This design was run with modified .lib files in place of the original ASAP7 PDK's. Gate delays, capacitances and power were changed (see the excerpt below), so these are not the results of the original ASAP7. The PDK's .lef, .gds and wire RC files are unchanged.

--- src/rtl/req_grant_arbiter_if.sv ---
// Request/grant bundle between requesters and the shared-resource arbiter.
// master = requester side, slave = arbiter side.
interface req_grant_arbiter_if;
    logic [3:0] req;
    logic [3:0] grant;
    logic [1:0] gnt_id;
    logic       gnt_valid;
    logic       timeout;

    modport master (
        output req,
        input  grant,
        input  gnt_id,
        input  gnt_valid,
        input  timeout
    );

    modport slave (
        input  req,
        output grant,
        output gnt_id,
        output gnt_valid,
        output timeout
    );
endinterface

--- src/rtl/req_grant_arbiter.sv ---
// 4-way request/grant arbiter, hold-until-release with hold timeout and ban.
// Fixed priority (req[3] highest) by default; ROUND_ROBIN_EN selects rotating priority.
module req_grant_arbiter #(
    parameter int MAX_HOLD = 16,
    parameter int HOLD_W   = 5
) (
    input  logic                 clk,
    input  logic                 rst_n,
    req_grant_arbiter_if.slave   bus
);

    typedef enum logic {IDLE, BUSY} state_t;

    localparam bit TMO_EN = (MAX_HOLD != 0);
    localparam logic [HOLD_W-1:0] LIMIT =
        HOLD_W'((MAX_HOLD == 0) ? 0 : MAX_HOLD - 1);

    state_t            state_q, state_d;
    logic [3:0]        grant_q, grant_d;
    logic [1:0]        gnt_id_q, gnt_id_d;
    logic              gnt_valid_q, gnt_valid_d;
    logic              timeout_q, timeout_d;
    logic [HOLD_W-1:0] hold_cnt_q, hold_cnt_d;
    logic [3:0]        ban_q, ban_d;
    logic [1:0]        rr_last_q, rr_last_d;

    logic [3:0]        eligible;
    logic [1:0]        win;
    logic              found;

    assign eligible = bus.req & ~ban_q;

`ifdef ROUND_ROBIN_EN
    logic [1:0] idx;

    // Search rr_last-1, -2, -3, then rr_last itself.
    always_comb begin
        win   = 2'd0;
        found = 1'b0;
        idx   = 2'd0;
        for (int k = 1; k <= 4; k++) begin
            idx = rr_last_q - 2'(k);
            if (!found && eligible[idx]) begin
                win   = idx;
                found = 1'b1;
            end
        end
    end
`else
    always_comb begin
        win   = 2'd0;
        found = 1'b0;
        for (int i = 0; i < 4; i++) begin
            if (eligible[i]) begin
                win   = 2'(i);
                found = 1'b1;
            end
        end
    end
`endif

    always_comb begin
        state_d     = state_q;
        grant_d     = grant_q;
        gnt_id_d    = gnt_id_q;
        gnt_valid_d = gnt_valid_q;
        timeout_d   = 1'b0;
        hold_cnt_d  = hold_cnt_q;
        ban_d       = ban_q & bus.req;
        rr_last_d   = rr_last_q;
        unique case (state_q)
            IDLE: begin
                if (found) begin
                    state_d     = BUSY;
                    grant_d     = 4'b0001 << win;
                    gnt_id_d    = win;
                    gnt_valid_d = 1'b1;
                    hold_cnt_d  = '0;
                    rr_last_d   = win;
                end
            end
            BUSY: begin
                // Owner dropping on the limit edge wins over the timeout.
                if (!bus.req[gnt_id_q]) begin
                    state_d     = IDLE;
                    grant_d     = 4'b0000;
                    gnt_id_d    = 2'd0;
                    gnt_valid_d = 1'b0;
                end else if (TMO_EN && hold_cnt_q == LIMIT) begin
                    state_d         = IDLE;
                    grant_d         = 4'b0000;
                    gnt_id_d        = 2'd0;
                    gnt_valid_d     = 1'b0;
                    timeout_d       = 1'b1;
                    ban_d[gnt_id_q] = 1'b1;
                end else if (hold_cnt_q != '1) begin
                    hold_cnt_d = hold_cnt_q + 1'b1;
                end
            end
            default: state_d = IDLE;
        endcase
    end

    always_ff @(posedge clk or negedge rst_n) begin
        if (!rst_n) begin
            state_q     <= IDLE;
            grant_q     <= 4'b0000;
            gnt_id_q    <= 2'd0;
            gnt_valid_q <= 1'b0;
            timeout_q   <= 1'b0;
            hold_cnt_q  <= '0;
            ban_q       <= 4'b0000;
            rr_last_q   <= 2'd0;
        end else begin
            state_q     <= state_d;
            grant_q     <= grant_d;
            gnt_id_q    <= gnt_id_d;
            gnt_valid_q <= gnt_valid_d;
            timeout_q   <= timeout_d;
            hold_cnt_q  <= hold_cnt_d;
            ban_q       <= ban_d;
            rr_last_q   <= rr_last_d;
        end
    end

    assign bus.grant     = grant_q;
    assign bus.gnt_id    = gnt_id_q;
    assign bus.gnt_valid = gnt_valid_q;
    assign bus.timeout   = timeout_q;

endmodule

--- src/flat_wrapper.sv ---
// flat-port wrapper written by rule: the top's interface ports become plain ports
module req_grant_arbiter_flat 
#(
    parameter int MAX_HOLD = 16,
    parameter int HOLD_W   = 5
)
  (clk, rst_n, bus_req, bus_grant, bus_gnt_id, bus_gnt_valid, bus_timeout);
  req_grant_arbiter_if bus_i ();
  input  logic clk;
  input  logic rst_n;
  input wire logic [$bits(bus_i.req)-1:0] bus_req;
  output wire logic [$bits(bus_i.grant)-1:0] bus_grant;
  output wire logic [$bits(bus_i.gnt_id)-1:0] bus_gnt_id;
  output wire logic [$bits(bus_i.gnt_valid)-1:0] bus_gnt_valid;
  output wire logic [$bits(bus_i.timeout)-1:0] bus_timeout;
  assign bus_i.req = bus_req;
  assign bus_grant = bus_i.grant;
  assign bus_gnt_id = bus_i.gnt_id;
  assign bus_gnt_valid = bus_i.gnt_valid;
  assign bus_timeout = bus_i.timeout;
  req_grant_arbiter #(.MAX_HOLD(MAX_HOLD), .HOLD_W(HOLD_W)) u_core (.clk(clk), .rst_n(rst_n), .bus(bus_i));
endmodule
--- config.mk ---
export PLATFORM = asap7
export DESIGN_NAME = req_grant_arbiter_flat
export DESIGN_NICKNAME = d
export VERILOG_FILES = /design/src/rtl/req_grant_arbiter_if.sv /design/src/rtl/req_grant_arbiter.sv /design/src/flat_wrapper.sv
export SDC_FILE = /design/constraint.sdc
export NUM_CORES = 1
export LEC_CHECK = 0
export BC_NLDM_LIB_FILES = /design/modified/asap7sc7p5t_AO_RVT_FF_nldm_211120.lib /design/modified/asap7sc7p5t_INVBUF_RVT_FF_nldm_220122.lib /design/modified/asap7sc7p5t_OA_RVT_FF_nldm_211120.lib /design/modified/asap7sc7p5t_SIMPLE_RVT_FF_nldm_211120.lib /design/modified/asap7sc7p5t_SEQ_RVT_FF_nldm_220123.lib
export BUFFER_PORTS_ARGS = -buffer_cell BUFx2_ASAP7_75t_R
export CORE_ASPECT_RATIO = 1.2
export CORE_UTILIZATION = 35
export CORNER = BC
export CTS_CLUSTER_DIAMETER = 5
export DETAILED_ROUTE_END_ITERATION = 6
export SETUP_SLACK_MARGIN = 40.0
export SLEW_MARGIN = 40
export SYNTH_ARGS = -nofsm -noshare
export SYNTH_HDL_FRONTEND = slang
export SYNTH_SLANG_ARGS = --single-unit
--- constraint.sdc ---
# times in ps, capacitances in fF
create_clock -name clk -period 430 [get_ports clk]
set_input_delay 86 -clock clk [delete_from_list [all_inputs] [get_ports clk]]
set_output_delay 86 -clock clk [all_outputs]
set_load 1 [all_outputs]
--- asap7_excerpts/config.mk ---
# From asap7/config.mk (excerpt)
# A value set with ?= is a default, which the design's own settings replace.
export DONT_USE_CELLS          = *x1p*_ASAP7* *xp*_ASAP7*
export DONT_USE_CELLS          += SDF* ICG*
export PLACE_DENSITY ?= 0.60
export MIN_ROUTING_LAYER       ?= M2
export MIN_CLK_ROUTING_LAYER   ?= M4
export MAX_ROUTING_LAYER       ?= M7
--- asap7_excerpts/tech.lef ---
# From asap7/lef/asap7_tech_1x_201209.lef (excerpt)
LAYER M2
  TYPE ROUTING ;
  DIRECTION HORIZONTAL ;
  WIDTH 0.018 ;
  PITCH 0.045 0.036 ;
END M2
LAYER M3
  TYPE ROUTING ;
  DIRECTION VERTICAL ;
  PITCH 0.036 ;
  WIDTH 0.018 ;
END M3
LAYER M4
  TYPE ROUTING ;
  DIRECTION HORIZONTAL ;
  PITCH 0.048 ;
  WIDTH 0.024 ;
END M4
LAYER M5
  TYPE ROUTING ;
  DIRECTION VERTICAL ;
  PITCH 0.048 ;
  WIDTH 0.024 ;
END M5
LAYER M6
  TYPE ROUTING ;
  DIRECTION HORIZONTAL ;
  PITCH 0.064 ;
  WIDTH 0.032 ;
END M6
LAYER M7
  TYPE ROUTING ;
  DIRECTION VERTICAL ;
  PITCH 0.064 ;
  WIDTH 0.032 ;
  TYPE ROUTING ;
  DIRECTION VERTICAL ;
END M7
# From asap7/lef/asap7sc7p5t_28_R_1x_220121a.lef (excerpt)
SITE asap7sc7p5t
  CLASS CORE ;
  SIZE 0.054 BY 0.270 ;
END asap7sc7p5t
--- asap7_excerpts/setRC.tcl ---
# From asap7/setRC.tcl (excerpt)
# kohm/um and fF/um, for estimates until the routed wires are extracted.
set_layer_rc -layer M2 -resistance 4.62311E-02 -capacitance 1.84542E-01
set_layer_rc -layer M3 -resistance 3.63251E-02 -capacitance 1.53955E-01
set_layer_rc -layer M4 -resistance 2.03083E-02 -capacitance 1.89434E-01
set_layer_rc -layer M5 -resistance 1.93005E-02 -capacitance 1.71593E-01
set_layer_rc -layer M6 -resistance 1.18619E-02 -capacitance 1.76146E-01
set_layer_rc -layer M7 -resistance 1.25311E-02 -capacitance 1.47030E-01
set_wire_rc -signal -resistance 3.23151E-02 -capacitance 1.73323E-01
set_wire_rc -clock -resistance 5.13971E-02 -capacitance 1.44549E-01
--- asap7_excerpts/modified/cells.lib ---
/* Modified .lib (not the original ASAP7 values) */
/* Excerpt of the modified library that the flow read. It holds, for a selection of cell families,
   the type with the most instances after synthesis of the first run. It also covers part of the
   worst setup path after synthesis of the first run. Some of that path's arcs have their delay
   table, with only the index points near the path's slews and loads. Of an arc's conditions, only
   those that set its delay on the path are kept. The other tables are samples, cut to their first
   index points. All files have the units and conditions of the first. Other cells, attributes and
   tables are omitted. */
/* /design/modified/asap7sc7p5t_AO_RVT_FF_nldm_211120.lib (modified) */
library (asap7sc7p5t_AO_RVT_FF_nldm_211120) {
  delay_model : table_lookup;
  capacitive_load_unit (1,ff);
  leakage_power_unit : "1pW";
  time_unit : "1ps";
  voltage_unit : "1V";
  input_threshold_pct_fall : 50;
  input_threshold_pct_rise : 50;
  nom_voltage : 0.77;
  output_threshold_pct_fall : 50;
  output_threshold_pct_rise : 50;
  slew_lower_threshold_pct_fall : 10;
  slew_lower_threshold_pct_rise : 10;
  slew_upper_threshold_pct_fall : 90;
  slew_upper_threshold_pct_rise : 90;
  lu_table_template (delay_template_7x7_x1) {
    variable_1 : input_net_transition;
    variable_2 : total_output_net_capacitance;
  }
  power_lut_template (power_template_7x7_x1) {
    variable_1 : input_transition_time;
    variable_2 : total_output_net_capacitance;
  }
  cell (AO21x1_ASAP7_75t_R) {
    area : 0.08748;
    leakage_power () {
      value : 103.339;
    }
    pin (Y) {
      direction : output;
      function : "(A1 * A2) + (B)";
      max_capacitance : 46.08;
      internal_power () {
        related_pin : "B";
        when : "(!A1 * !A2)";
        rise_power (power_template_7x7_x1) {
          index_1 ("5, 10, 20");
          index_2 ("0.72, 1.44");
          values ( \
            "0.118335, 0.123902", \
            "0.112653, 0.117234", \
            "0.109326, 0.113478" \
          );
        }
      }
    }
    pin (A1) {
      direction : input;
      capacitance : 0.669609;
      rise_capacitance : 0.669609;
      fall_capacitance : 0.660525;
    }
    pin (A2) {
      direction : input;
      capacitance : 0.684907;
      rise_capacitance : 0.684907;
      fall_capacitance : 0.684721;
    }
    pin (B) {
      direction : input;
      capacitance : 0.68522;
      rise_capacitance : 0.676963;
      fall_capacitance : 0.68522;
    }
  }
  cell (AO32x1_ASAP7_75t_R) {
    area : 0.11664;
    pin (Y) {
      direction : output;
      function : "(A1 * A2 * A3) + (B1 * B2)";
      max_capacitance : 46.08;
      timing () {
        related_pin : "A3";
        timing_sense : positive_unate;
        timing_type : combinational;
        when : "(A1 * A2 * !B1 * !B2)";
        cell_rise (delay_template_7x7_x1) {
          index_1 ("5, 10, 20");
          index_2 ("0.72, 1.44");
          values ( \
            "16.7693, 19.2444", \
            "17.4807, 19.9594", \
            "18.6923, 21.1681" \
          );
        }
      }
    }
    pin (A1) {
      direction : input;
      capacitance : 0.600408;
      rise_capacitance : 0.595116;
      fall_capacitance : 0.600408;
    }
    pin (A2) {
      direction : input;
      capacitance : 0.507316;
      rise_capacitance : 0.507316;
      fall_capacitance : 0.503699;
    }
    pin (A3) {
      direction : input;
      capacitance : 0.558844;
      rise_capacitance : 0.558844;
      fall_capacitance : 0.554939;
    }
    pin (B1) {
      direction : input;
      capacitance : 0.524782;
      rise_capacitance : 0.523972;
      fall_capacitance : 0.524782;
    }
    pin (B2) {
      direction : input;
      capacitance : 0.478536;
      rise_capacitance : 0.478536;
      fall_capacitance : 0.472991;
    }
  }
}
/* /design/modified/asap7sc7p5t_INVBUF_RVT_FF_nldm_220122.lib (modified) */
library (asap7sc7p5t_INVBUF_RVT_FF_nldm_211120) {
  lu_table_template (delay_template_7x7_x1) {
    variable_1 : input_net_transition;
    variable_2 : total_output_net_capacitance;
  }
  power_lut_template (power_template_7x7_x1) {
    variable_1 : input_transition_time;
    variable_2 : total_output_net_capacitance;
  }
  cell (INVx1_ASAP7_75t_R) {
    area : 0.04374;
    leakage_power () {
      value : 37.5086;
    }
    pin (Y) {
      direction : output;
      function : "!A";
      max_capacitance : 46.08;
      internal_power () {
        related_pin : "A";
        rise_power (power_template_7x7_x1) {
          index_1 ("5, 10, 20");
          index_2 ("0.72, 1.44");
          values ( \
            "0.152992, 0.157567", \
            "0.147305, 0.150059", \
            "0.149291, 0.150367" \
          );
        }
      }
    }
    pin (A) {
      direction : input;
      capacitance : 0.923017;
      rise_capacitance : 0.922965;
      fall_capacitance : 0.923017;
    }
  }
  cell (INVx2_ASAP7_75t_R) {
    area : 0.05832;
    pin (Y) {
      direction : output;
      function : "!A";
      max_capacitance : 92.16;
      timing () {
        related_pin : "A";
        timing_sense : negative_unate;
        timing_type : combinational;
        cell_rise (delay_template_7x7_x1) {
          index_1 ("20, 40");
          index_2 ("1.44, 2.88, 5.76, 11.52");
          values ( \
            "10.654, 14.5291, 20.4322, 30.2749", \
            "14.1616, 19.2869, 27.2965, 39.143" \
          );
        }
      }
    }
    pin (A) {
      direction : input;
      capacitance : 1.78261;
      rise_capacitance : 1.78131;
      fall_capacitance : 1.78261;
    }
  }
}
/* /design/modified/asap7sc7p5t_OA_RVT_FF_nldm_211120.lib (modified) */
library (asap7sc7p5t_OA_RVT_FF_nldm_211120) {
  lu_table_template (delay_template_7x7_x1) {
    variable_1 : input_net_transition;
    variable_2 : total_output_net_capacitance;
  }
  cell (OAI21x1_ASAP7_75t_R) {
    area : 0.11664;
    leakage_power () {
      value : 97.9848;
    }
    pin (Y) {
      direction : output;
      function : "(!A1 * !A2) + (!B)";
      max_capacitance : 46.08;
      timing () {
        related_pin : "A1";
        timing_sense : negative_unate;
        timing_type : combinational;
        cell_rise (delay_template_7x7_x1) {
          index_1 ("5, 10, 20");
          index_2 ("0.72, 1.44, 2.88");
          values ( \
            "9.3014, 11.6388, 16.1613", \
            "11.138, 13.4388, 17.9751", \
            "14.2031, 17.0489, 21.9081" \
          );
        }
      }
    }
    pin (A1) {
      direction : input;
      capacitance : 1.4127;
      rise_capacitance : 1.4127;
      fall_capacitance : 1.39641;
    }
    pin (A2) {
      direction : input;
      capacitance : 1.22997;
      rise_capacitance : 1.22848;
      fall_capacitance : 1.22997;
    }
    pin (B) {
      direction : input;
      capacitance : 1.57193;
      rise_capacitance : 1.57123;
      fall_capacitance : 1.57193;
    }
  }
}
/* /design/modified/asap7sc7p5t_SIMPLE_RVT_FF_nldm_211120.lib (modified) */
library (asap7sc7p5t_SIMPLE_RVT_FF_nldm_250407) {
  lu_table_template (delay_template_7x7) {
    variable_1 : input_net_transition;
    variable_2 : total_output_net_capacitance;
  }
  cell (AND2x2_ASAP7_75t_R) {
    area : 0.08748;
    cell_leakage_power : 69.456;
    leakage_power () {
      value : 69.456;
    }
    pin (Y) {
      direction : output;
      function : "(A * B)";
      max_capacitance : 92.16;
    }
    pin (A) {
      direction : input;
      capacitance : 0.757806;
      rise_capacitance : 0.757806;
      fall_capacitance : 0.742676;
    }
    pin (B) {
      direction : input;
      capacitance : 0.773195;
      rise_capacitance : 0.772026;
      fall_capacitance : 0.773195;
    }
  }
  cell (AND2x4_ASAP7_75t_R) {
    area : 0.1458;
    pin (Y) {
      direction : output;
      function : "(A * B)";
      max_capacitance : 184.32;
      timing () {
        related_pin : "A";
        timing_sense : positive_unate;
        timing_type : combinational;
        cell_rise (delay_template_7x7) {
          index_1 ("20, 40");
          index_2 ("2.88, 5.76, 11.52");
          values ( \
            "23.5696, 27.0887, 33.1727", \
            "26.9683, 30.556, 36.7331" \
          );
        }
      }
    }
    pin (A) {
      direction : input;
      capacitance : 1.51191;
      rise_capacitance : 1.51191;
      fall_capacitance : 1.48161;
    }
    pin (B) {
      direction : input;
      capacitance : 1.45698;
      rise_capacitance : 1.4544;
      fall_capacitance : 1.45698;
    }
  }
  cell (NAND2x1_ASAP7_75t_R) {
    area : 0.08748;
    cell_leakage_power : 86.1669;
    leakage_power () {
      value : 86.1669;
    }
    pin (Y) {
      direction : output;
      function : "(!A) + (!B)";
      max_capacitance : 46.08;
      timing () {
        related_pin : "A";
        timing_sense : negative_unate;
        timing_type : combinational;
        cell_rise (delay_template_7x7) {
          index_1 ("5, 10");
          index_2 ("0.72, 1.44");
          values ( \
            "9.84877, 12.3916", \
            "11.9304, 14.4884" \
          );
        }
      }
    }
    pin (A) {
      direction : input;
      capacitance : 1.04661;
      rise_capacitance : 1.04661;
      fall_capacitance : 1.01395;
    }
    pin (B) {
      direction : input;
      capacitance : 1.04813;
      rise_capacitance : 1.04657;
      fall_capacitance : 1.04813;
    }
  }
  cell (NOR2x1_ASAP7_75t_R) {
    area : 0.08748;
    cell_leakage_power : 63.3046;
    leakage_power () {
      value : 63.3046;
    }
    pin (Y) {
      direction : output;
      function : "(!A * !B)";
      max_capacitance : 46.08;
      timing () {
        related_pin : "A";
        timing_sense : negative_unate;
        timing_type : combinational;
        cell_rise (delay_template_7x7) {
          index_1 ("5, 10");
          index_2 ("0.72, 1.44");
          values ( \
            "10.4339, 13.3389", \
            "12.3081, 15.3058" \
          );
        }
      }
    }
    pin (A) {
      direction : input;
      capacitance : 1.05676;
      rise_capacitance : 1.02117;
      fall_capacitance : 1.05676;
    }
    pin (B) {
      direction : input;
      capacitance : 1.07106;
      rise_capacitance : 1.07106;
      fall_capacitance : 1.06916;
    }
  }
  cell (OR4x1_ASAP7_75t_R) {
    area : 0.10206;
    cell_leakage_power : 58.7295;
    leakage_power () {
      value : 58.7295;
    }
    pin (Y) {
      direction : output;
      function : "(A) + (B) + (C) + (D)";
      max_capacitance : 46.08;
    }
    pin (A) {
      direction : input;
      capacitance : 0.834301;
      rise_capacitance : 0.834301;
      fall_capacitance : 0.832333;
    }
    pin (B) {
      direction : input;
      capacitance : 0.779329;
      rise_capacitance : 0.764723;
      fall_capacitance : 0.779329;
    }
    pin (C) {
      direction : input;
      capacitance : 0.777664;
      rise_capacitance : 0.761576;
      fall_capacitance : 0.777664;
    }
    pin (D) {
      direction : input;
      capacitance : 0.800663;
      rise_capacitance : 0.783171;
      fall_capacitance : 0.800663;
    }
  }
  cell (OR5x1_ASAP7_75t_R) {
    area : 0.11664;
    pin (Y) {
      direction : output;
      function : "(A) + (B) + (C) + (D) + (E)";
      max_capacitance : 46.08;
      timing () {
        related_pin : "E";
        timing_sense : positive_unate;
        timing_type : combinational;
        cell_fall (delay_template_7x7) {
          index_1 ("40, 80");
          index_2 ("0.72, 1.44, 2.88");
          values ( \
            "48.8376, 53.1367, 60.1035", \
            "52.9015, 57.3348, 64.5107" \
          );
        }
      }
    }
    pin (A) {
      direction : input;
      capacitance : 0.720522;
      rise_capacitance : 0.720522;
      fall_capacitance : 0.718104;
    }
    pin (B) {
      direction : input;
      capacitance : 0.663547;
      rise_capacitance : 0.649077;
      fall_capacitance : 0.663547;
    }
    pin (C) {
      direction : input;
      capacitance : 0.661002;
      rise_capacitance : 0.645829;
      fall_capacitance : 0.661002;
    }
    pin (D) {
      direction : input;
      capacitance : 0.661518;
      rise_capacitance : 0.645166;
      fall_capacitance : 0.661518;
    }
    pin (E) {
      direction : input;
      capacitance : 0.713294;
      rise_capacitance : 0.695902;
      fall_capacitance : 0.713294;
    }
  }
  cell (TIEHIx1_ASAP7_75t_R) {
    area : 0.04374;
    cell_leakage_power : 0.769713;
    leakage_power () {
      value : 0.769713;
    }
    pin (H) {
      direction : output;
      function : "1";
    }
  }
}
/* /design/modified/asap7sc7p5t_SEQ_RVT_FF_nldm_220123.lib (modified) */
library (asap7sc7p5t_SEQ_RVT_FF_nldm_220123) {
  lu_table_template (delay_template_7x7) {
    variable_1 : input_net_transition;
    variable_2 : total_output_net_capacitance;
  }
  power_lut_template (passive_power_template_7x1) {
    variable_1 : input_transition_time;
  }
  cell (DFFASRHQNx1_ASAP7_75t_R) {
    area : 0.37908;
    leakage_power () {
      value : 259.313;
    }
    pin (QN) {
      direction : output;
      function : "IQN";
      max_capacitance : 46.08;
      timing () {
        related_pin : "CLK";
        timing_sense : non_unate;
        timing_type : rising_edge;
        cell_fall (delay_template_7x7) {
          index_1 ("5, 10");
          index_2 ("5.76, 11.52");
          values ( \
            "77.8181, 99.2575", \
            "79.9364, 101.375" \
          );
        }
      }
    }
    pin (CLK) {
      direction : input;
      capacitance : 0.714476;
      rise_capacitance : 0.714476;
      fall_capacitance : 0.7142;
      internal_power () {
        when : "(!D * !RESETN * !SETN * !QN)";
        rise_power (passive_power_template_7x1) {
          index_1 ("5, 10");
          values ( \
            "0.451575, 0.445041" \
          );
        }
      }
    }
    pin (D) {
      direction : input;
      capacitance : 0.885269;
      rise_capacitance : 0.885269;
      fall_capacitance : 0.881126;
    }
    pin (RESETN) {
      direction : input;
      capacitance : 1.14013;
      rise_capacitance : 1.14013;
      fall_capacitance : 1.13643;
    }
    pin (SETN) {
      direction : input;
      capacitance : 1.65353;
      rise_capacitance : 1.6502;
      fall_capacitance : 1.65353;
    }
    ff (IQN,IQNN) {
      clear : "!SETN";
      clocked_on : "CLK";
      next_state : "!D";
      preset : "!RESETN";
    }
  }
}
The following results are with the modified .lib, not the original.
After elaboration in Yosys (flattened, before gate mapping)
Cells that the tools add are included.
{ "classes": {"n_addsub": 1, "magnitude_cmp": 2, "eq_ne": 7, "shift": 1, "mux": 38, "bitwise": 5, "n_reduce_logical": 3} }
{ "ops": {"columns": ["operator", "n"], "rows": [
  ["two-way mux 4 bit", 6],
  ["two-way mux 5 bit", 4],
  ["two-way mux 1 bit", 16],
  ["two-way mux 2 bit", 5],
  ["case mux 5 bit (2 select lines)", 1],
  ["AND 4 bit", 2],
  ["case mux 4 bit (2 select lines)", 1],
  ["!= test 2 bit (second input constant)", 3],
  ["adder 5 x 1 -> 5 bit (second input constant)", 1],
  ["equality test 5 x 4 -> 1 bit (second input constant)", 1],
  ["!= test 5 bit (second input constant)", 1],
  ["NOT 4 bit", 1],
  ["bitwise OR 4 bit", 1],
  ["case mux 1 bit (2 select lines)", 2],
  ["case mux 2 bit (2 select lines)", 1],
  ["AND reduction 4 bit", 1],
  ["<< shifter 1 x 2 -> 4 bit (first input constant)", 1],
  ["< comparator 2 x 3 -> 1 bit (second input constant)", 1],
  ["!= test 3 bit (second input constant)", 1],
  ["binary-select mux 1 bit (select 2 bit)", 1],
  ["demux 1 bit (select 2 bit)", 1],
  [">= comparator 2 x 1 -> 1 bit (second input constant)", 1],
  ["!= test 2 x 1 -> 1 bit (second input constant)", 1],
  ["AND reduction 2 bit", 1],
  ["2 further kinds", 2]
]} }
{ "totals": {"regBits": 18, "inputBits": 6, "output_inout_bits": 8, "wordCells": 64} }

Longest topological paths before layout
Gate-level depths: netlist of the first run.
{ "logic_depth": {"depth_word": 8, "depth_mapped": 5, "mapped_depth_nobuf": 5} }

Worst setup path after synthesis of the first run
No wires, ideal clock.
{ "synth_path": {"path_type": "reg2reg", "startpoint": "register u_core.hold_cnt_q[0]", "endpoint": "register u_core.ban_q[3]", "arrival_time_ps": 204.1, "required_ps": 409.3, "slack_ps": 205.2, "path_stages_with_launch": 5, "cell_sequence": "DFFASRHQNx1 > OR5x1 > INVx2 > AND2x4 > AO32x1"} }
{ "synth_via": {"elab_chain_cells": 4} }
{ "synth_lines": {"columns": ["item", "line_no", "text"], "rows": [
  ["from (decl)", "req_grant_arbiter.sv:23", "logic [HOLD_W-1:0] hold_cnt_q, hold_cnt_d;"],
  ["from (signal assigned)", "req_grant_arbiter.sv:120", "hold_cnt_q <= hold_cnt_d;"],
  ["equality test 5 x 4 -> 1 bit", "req_grant_arbiter.sv:89", "end else if (TMO_EN && hold_cnt_q == LIMIT) begin"],
  ["two-way mux 4 bit", "req_grant_arbiter.sv:89", null],
  ["two-way mux 4 bit", "req_grant_arbiter.sv:84", "if (!bus.req[gnt_id_q]) begin"],
  ["two-way mux 4 bit", "req_grant_arbiter.sv:71", "unique case (state_q)"],
  ["via u_core.ban_d[3]", "req_grant_arbiter.sv:24", "logic [3:0] ban_q, ban_d;"],
  ["to (signal assigned)", "req_grant_arbiter.sv:121", "ban_q <= ban_d;"],
  ["to (decl)", "req_grant_arbiter.sv:24", null]
]} }
The timed path passes the listed nets, and every way through them passes these cells.
A chain may end at the register's enable or synchronous reset.

Final worst setup path of the first run
{ "layout_path": {"startpoint": "register u_core.gnt_id_q[1], in the netlist u_core.bus.gnt_id[1]", "endpoint": "output port bus_gnt_id[1]"} }
{ "layout_rtl": {"columns": ["item", "line_no", "text"], "rows": [
  ["from (decl)", "req_grant_arbiter.sv:20", "logic [1:0] gnt_id_q, gnt_id_d;"],
  ["from (signal assigned)", "req_grant_arbiter.sv:117", "gnt_id_q <= gnt_id_d;"],
  ["to (decl)", "flat_wrapper.sv:13", "output wire logic [$bits(bus_i.gnt_id)-1:0] bus_gnt_id;"]
]} }
No word-level cell between the ends.

Use of the excerpt's cells after synthesis of the first run
{ "synth_cell_usage": {"columns": ["lib_cell", "n", "area_um2"], "rows": [
  ["DFFASRHQNx1", 18, 6.823],
  ["INVx1", 14, 0.612],
  ["AO21x1", 8, 0.700],
  ["AO32x1", 7, 0.816],
  ["NOR2x1", 4, 0.350],
  ["AND2x2", 3, 0.262],
  ["NAND2x1", 3, 0.262],
  ["INVx2", 3, 0.175],
  ["OAI21x1", 2, 0.233],
  ["OR4x1", 2, 0.204],
  ["AND2x4", 1, 0.146],
  ["OR5x1", 1, 0.117],
  ["TIEHIx1", 1, 0.044],
  ["other types (10)", 18, 2.260],
  ["total", 85, 13.005]
]} }

Slew, load and delay along the worst setup path after synthesis of the first run
No wires, ideal clock.
{ "synth_path_start": {"path_type": "reg2reg", "launch_clock_arrival_ps": 0.0} }
{ "synth_path_arcs": {"columns": ["lib_cell", "pins", "edges", "in_slew_ps", "output_load_fF", "cell_delay_ps"], "rows": [
  ["DFFASRHQNx1", "CLK -> QN", "rise -> fall", 0.0, 6.61, 78.9],
  ["OR5x1", "E -> Y", "fall -> fall", 61.2, 2.44, 60.3],
  ["INVx2", "A -> Y", "fall -> rise", 28.6, 4.97, 21.5],
  ["AND2x4", "A -> Y", "rise -> rise", 27.2, 3.12, 25.1],
  ["AO32x1", "A3 -> Y", "rise -> rise", 12.6, 0.89, 18.4]
]} }
{ "synth_capture": {"arrival_time_ps": 204.1, "required_ps": 409.3, "slack_ps": 205.2} }

The following results are with the modified .lib, not the original.
==> results by group, run 1 <==
Synthesis
  • Most area-consuming cells after synthesis: DFFASRHQNx1 (52%), AO32x1 (6.3%), AO21x1 (5.4%)
  • Ys flop type: DFFASRHQNx1
  • Synth async-reset ratio: 100%
  • Cells after Synth: between 80 and 90
  • Mapped cell area: 13.0 um^2
  • Top-count cell post-synth: DFFASRHQNx1
  • Flops & latches, synth: 18
  • Yosys top cell area share: a little over half
  • Area leader, netlist: DFFASRHQNx1
  • Synth cell count leaders: DFFASRHQNx1 (18), INVx1 (14), AO21x1 (8)
  • Mean Syn Cell Area: between 0.15 and 0.2 um^2
  • Yosys warns: 1
  • Synth unique cells: 23
  • Register area share after synthesis: a little over half

CTS
  • Clock transition at path regs: approximately 35 ps
  • H-tree depth: 1
  • Clock latency on the worst-skew pair: 44 ps
  • Root buffer cell: BUFx2
  • Clock Sinks: 18
  • CTS tree: built
  • Clock buffer depth: 2
  • Total CTS buffers: 3
  • Cts hold-fix bufs: 0
  • Post-CTS Setup Bufs: 0
  • Post-CTS resize count: 0

Global routing
  • M2 Usage GRT: 9.02%
  • Largest net degree at the start of global routing: 19
  • M4 Track Usage GR: roughly 1.6%
  • Total GRT Usage: between 4 and 5%
  • Vias in the first global route: between 900 and 1000
  • Most Crowded Layer GR: M3
  • M3 Use GR: about a tenth
  • Overflow after GRT: 0
  • First-pass GRT wire length: between 400 and 500 um

Worst setup path
  • Buf/Inv on CP: 2
  • CP Max Fanout: 5
  • Slowest cell on crit path: DFFASRHQNx1
  • CP Data Required Time: 344 ps
  • Delay-heaviest family, CP: flip-flops
  • CP endpoint kind: output port
  • Startpoint type of the worst setup path: flip-flop
  • Worst endpoint data arrival time: approximately 180 ps
  • Slowest Stage Delay on Critical Path: about 84 ps
  • Critical path, cell by cell: INVx1 > BUFx2
  • Critical path class: reg2out

Floorplan
  • Effective utilization at floorplan: 36.4%
  • Die Y: around 8.7 um
  • Chip width: around 7.6 um
  • I/O pins: 14
  • Row cnt: 24
  • Core Area: 35.7 um^2
  • Die ar.: roughly 66 um^2

STA
  • Worst slew pin tran: between 90 and 100 ps
  • F_max: roughly 3.7 GHz
  • Final Hold Viols: 0
  • Fin Clk Skew: 4.37 ps
  • Final hold slack: 40.0 ps
  • Relative slew slack: about 71%
  • Slew Viols, Final: 0
  • Setup violators final: 0
  • Unrepaired setup endpoints after global routing: no
  • Final period utilization: between 60% and 70%
  • Final setup TNS: 0 ps
  • Period minus WS final: between 200 and 300 ps

Placement
  • PortBufs: 13
  • RD Place Congestion: 0.489
  • Placed Area: 16.1 um^2
  • Detailed placement HPWL: between 150 and 200 um

Power and ir drop
  • Worst-case vdd ir drop: 4.53 mV
  • Pwr per Cell Area: between 15000 and 20000 nW/um^2
  • Leak Pwr: 0.00699 uW
  • Total power draw: approximately 280 uW

Detailed routing
  • M3 WL post-DR: 128 um
  • Wl on M2: between 80 and 90 um
  • DR WL/cell: between 1 and 1.5 um
  • # DRC: 0
  • DR WL M4: roughly 14 um
  • Initial drt markers: 21
  • Routed wire length: around 240 um
  • First-pass DRT Iterations: 2
  • Detail Route Antenna Nets: 0
  • Vias after detailed routing: 913
  • DR vias/cell: 5.47

Finish
  • Final Util: 46.0%
  • Share of cells above drive strength 1: around a quarter
  • NumNets Final: 126
  • Area growth from synthesis to layout: 26.3%
  • Area of the multi-input gates: approximately 5.4 um^2
  • Post-route cell area: between 15 and 20 um^2
  • Register Area: 6.82 um^2
  • Fillers: ~200
  • N_diodes: 0

Min path
  • Worst hold path class: in2async

Status
  • Outcome: finished clean

Job
  • Max-cap violations: 0
registers in the layout (all words and copies together) (netlist names):
register,flops
u_core.bus.gnt_valid,1
u_core.bus.grant,4
u_core.ban_q,4
u_core.hold_cnt_q,5
u_core.bus.gnt_id,2
u_core.bus.timeout,1
u_core.state_q,1
worst reg2reg max path, delay by kind of cell (launching register included):
family	cells	stage delay [ps]
AO/OA/AOI/OAI	3	81
buffers and inverters	1	31
AND/OR/NAND/NOR	1	32
flip-flops	1	88
path summary, 6_finish.rpt:
| path | startpoint | end | slack [ps] | depth (start not counted) |
|---|---|---|---|---|
| max in group asynchronous | rst_n | u_core.bus.gnt_id[0]$_DFFE_PN0P_ | 364 | 1 |
| min in group clk | bus_req[2] | u_core.ban_q[2]$_DFF_PN0_ | 49 | 2 |
| hold reg to reg | u_core.bus.grant[0]$_DFFE_PN0P_ | u_core.bus.grant[0]$_DFFE_PN0P_ | 55 | 1 |
| hold / removal | rst_n | u_core.hold_cnt_q[2]$_DFFE_PN0P_ | 40 | 1 |
| setup / recovery | u_core.bus.gnt_id[1]$_DFFE_PN0P_ | bus_gnt_id[1] | 160 | 2 |
| setup reg to reg | u_core.state_q$_DFF_PN0_ | u_core.bus.grant[1]$_DFFE_PN0P_ | 180 | 5 |
metal layers:
metal / up-vias / share of wire, %
M7: - / 0
M6: 0 / 0
M5: 0 / 3.8
M4: 10 / 5.9
M3: 36 / 54
M2: 516 / 35
M1: 351 / -
report_power, final:
part / leakage [uW] / switching [uW] / total [uW] / internal [uW]
logic: 0.00423 / 62.4 / 117 / 54.2
clock network: 0.000165 / 26.6 / 51.4 / 24.8
registers: 0.00260 / 22.6 / 116 / 93.8
total: 0.00699 / 112 / 284 / 173
through the flow:
stage	setup slack, ps	std cells
after floorplan	205	102
after global placement	188	163
after detailed placement	186	163
after CTS	162	167
after global routing	155	167
final	160	167
logic make-up after synthesis:
| logic type | share of synthesized area [%] |
|---|---|
| AOI/OAI and AO/OA | 28.0 |
| DFF | 52.5 |
| and+or+nand+nor | 13.1 |
| buffers and inverters | 6.05 |
| other | 0.336 |
layout make-up:
class / count / area share (%)
inverter: 17 / 4.79
timing repair buffer: 13 / 5.77
tap: 48 / 8.52
tie: 18 / 4.79
multi-input combinational: 49 / 32.6
sequential: 18 / 41.5
clock buffer: 4 / 2.04
cells in the final DEF (no fill, tap or decap), types with 3 or more instances in the layout:
master / synthesis / layout
DFFASRHQNx1: 18 / 18
BUFx2: 0 / 16
AO21x1: 8 / 8
NAND2x1: 3 / 3
INVx2: 3 / 3
NOR2x1: 4 / 4
AO32x1: 7 / 7
INVx1: 14 / 14
TIEHIx1: 1 / 18
AO22x1: 4 / 4
AND2x2: 3 / 3
(Power assumes the default switching activity.)
==> run 2: changes to the inputs <==
Clock period 430 ps to 230 ps, I/O delays scaled along.
The following results are with the modified .lib, not the original.
==> results by group, run 2 (same netlist as run 1, synthesis figures left out) <==
Worst setup path
  • Reg-to-reg slack, setup: 7 ps (was 180 ps)
  • Startpoint type of the worst setup path: flip-flop (unchanged)
  • R2R Path Start: u_core.bus.gnt_id[0]$_DFFE_PN0P_ (was u_core.state_q$_DFF_PN0_)
  • End of the worst register-to-register path: u_core.hold_cnt_q[1]$_DFFE_PN0P_ (was u_core.bus.grant[1]$_DFFE_PN0P_)
  • CP Data Required Time: 184 ps (was 344 ps)
  • CP Max Fanout: 5 (unchanged)
  • Critical path class: reg2out (unchanged)
  • CP endpoint kind: output port (unchanged)
  • Reg2reg path depth: 5 (unchanged)
  • Worst endpoint data arrival time: 181 ps (was 184 ps)

Job
  • Max-cap violations: 0 (unchanged)

Placement
  • Placed Area: 17.0 um^2 (was 16.1 um^2)
  • RD Place Congestion: 0.497 (was 0.489)
  • Dpl cells: 173 (was 163)
  • Place WS: 9.66 ps (was 186 ps)
  • Detailed placement HPWL: 196 um (was 183 um)
  • PortBufs: 13 (unchanged)

Finish
  • Max reg flops: 5 (unchanged)
  • Post-route cell area: 18.1 um^2 (was 16.4 um^2)
  • Fin cells: 184 (was 167)
  • Largest register by flop count: u_core.hold_cnt_q (unchanged)
  • Commonest non-fill, non-tap cell in the layout: BUFx3
  • NumNets Final: 143 (was 126)
  • Area growth from synthesis to layout: 39.1% (was 26.3%)
  • N_diodes: 0 (unchanged)
  • Most frequent cells in the layout: BUFx3 (24), DFFASRHQNx1 (18), TIEHIx1 (18) (was DFFASRHQNx1 (18), TIEHIx1 (18), BUFx2 (16))
  • Share of cells above drive strength 1: 34.6% (was 24.4%)

Global routing
  • M4 Track Usage GR: 1.74% (was 1.62%)
  • First-pass GRT wire length: 411 um (was 404 um)
  • Overflow after GRT: 0 (unchanged)
  • Most Crowded Layer GR: M3 (unchanged)
  • Total GRT Usage: 4.91% (was 4.75%)
  • Largest net degree at the start of global routing: 19 (unchanged)
  • M3 Use GR: 10.8% (was 10.3%)
  • M2 Usage GRT: 9.02% (unchanged)
  • Vias in the first global route: 955 (was 929)

STA
  • Setup ws final: 2.77 ps (was 160 ps)
  • Period minus WS final: 227 ps
  • Unrepaired setup endpoints after global routing: yes (was no)
  • Fin Clk Skew: 3.70 ps (was 4.37 ps)
  • Final period utilization: 98.8%
  • F_max: around 4.4 GHz
  • Slew Viols, Final: 0 (unchanged)
  • Relative slew slack: 72.3% (was 71.4%)
  • Worst slew pin tran: 88.5 ps (was 91.7 ps)
  • Setup violators final: 0 (unchanged)
  • Final Hold Viols: 0 (unchanged)

Power and ir drop
  • Clock power frac: 15.0% (was 18.1%)
  • Sw Pwr: 228 uW (was 112 uW)
  • Gate power share: 53.8% (was 41.0%)
  • Pint: 410 uW (was 173 uW)
  • Pwr per Cell Area: 35200 nW/um^2 (was 17300 nW/um^2)
  • Worst-case vdd ir drop: 13.5 mV (was 4.53 mV)
  • Leak Pwr: 0.00859 uW (was 0.00699 uW)
  • Reg power frac: 31.2% (was 40.9%)
  • Sw frac: 35.7% (was 39.3%)

CTS
  • Clock buffer depth: 2 (unchanged)
  • H-tree depth: 1 (unchanged)
  • Clock transition at path regs: 33 ps (was 35 ps)
  • Root buffer cell: BUFx2 (unchanged)
  • Clock latency on the worst-skew pair: 43 ps (was 44 ps)
  • Clock Sinks: 18 (unchanged)
  • CTS tree: built (unchanged)
  • Cts hold-fix bufs: 0 (unchanged)
  • Total CTS buffers: 3 (unchanged)

Floorplan
  • Chip width: 7.56 um (unchanged)
  • I/O pins: 14 (unchanged)
  • Effective utilization at floorplan: 36.4% (unchanged)
  • Core Area: 35.7 um^2 (unchanged)
  • Row cnt: 24 (unchanged)
  • Die Y: 8.68 um (unchanged)
  • Die ar.: 65.6 um^2 (unchanged)

Detailed routing
  • First-pass DRT Iterations: 2 (unchanged)
  • DR vias/cell: 5.39 (was 5.47)
  • Routed wire length: 253 um (was 237 um)
  • # DRC: 0 (unchanged)
  • DR WL/cell: 1.38 um (was 1.42 um)
  • Detail Route Antenna Nets: 0 (unchanged)
  • Vias after detailed routing: 992 (was 913)
  • Initial drt markers: 4 (was 21)

Min path
  • Worst hold path class: in2async (unchanged)

Status
  • Outcome: finished clean (unchanged)
[run 2: cell count changes in the layout (fill, tap and decap cells not counted), sizes merged]
cell  previous run  this run
BUF             17        34
[run 2: area by class of cell]
type                    instances  area (um^2)
well taps                      48         1.40
repair buffers                 30         2.54
clock buffers                   4        0.335
multi-input cells              49         5.42
tie cells                      18        0.787
fillers                       200         17.6
flip-flops and latches         18         6.82
inverters                      17        0.787
[run 2: worst max-delay path, stage by stage, from the launching register on]
cell	delay [ps]
DFFASRHQNx1	82
INVx2	20
BUFx3	21
BUFx3	15
[run 2: how the worst max path moves through the flow]
stage | cells past startpoint | from | end
2_1_floorplan | 4 | u_core.hold_cnt_q[0]$_DFFE_PN0P_ | u_core.ban_q[3]$_DFF_PN0_
3_3_place_gp | 5 | u_core.bus.gnt_id[0]$_DFFE_PN0P_ | u_core.bus.grant[3]$_DFFE_PN0P_
3_5_place_dp | 5 | u_core.bus.gnt_id[0]$_DFFE_PN0P_ | u_core.bus.grant[1]$_DFFE_PN0P_
4_1_cts | 3 | u_core.bus.gnt_id[0]$_DFFE_PN0P_ | bus_gnt_id[0]
5_1_grt | 3 | u_core.bus.gnt_id[0]$_DFFE_PN0P_ | bus_gnt_id[0]
6_report | 3 | u_core.bus.gnt_id[0]$_DFFE_PN0P_ | bus_gnt_id[0]
[run 2: repair_timing]
item                                    in CTS  in global routing
setup buffers                                5                  2
endpoints found under the setup margin      20                 23
resized for setup                            4                  5
pin swaps                                    7                 10
[run 2: routing by layer]
layer	up-vias	routed length [um]
M7	-	0
M6	0	0
M5	0	8
M4	9	20
M3	51	136
M2	547	88
M1	385	-
[run 2: stage by stage]
stage                     hold slack, ps  utilization [%]  total power, uW  setup TNS, ps
after floorplan                     22.7                -              384              0
after global placement              54.5             47.5              489              0
after detailed placement            54.7             47.5              491              0
after CTS                          0.819             50.0              621              0
after global routing               0.206             50.7              656          -4.59
final                              0.812             50.7              638              0
[run 2: power by group through the flow]
stage               combinational [uW]  clock [uW]  sequential, uW
finish                             343        95.7             199
global route                       355         100             201
CTS                                325        97.1             199
detailed placement                 284           0             207
global placement                   282           0             207
floorplan                          168           0             216
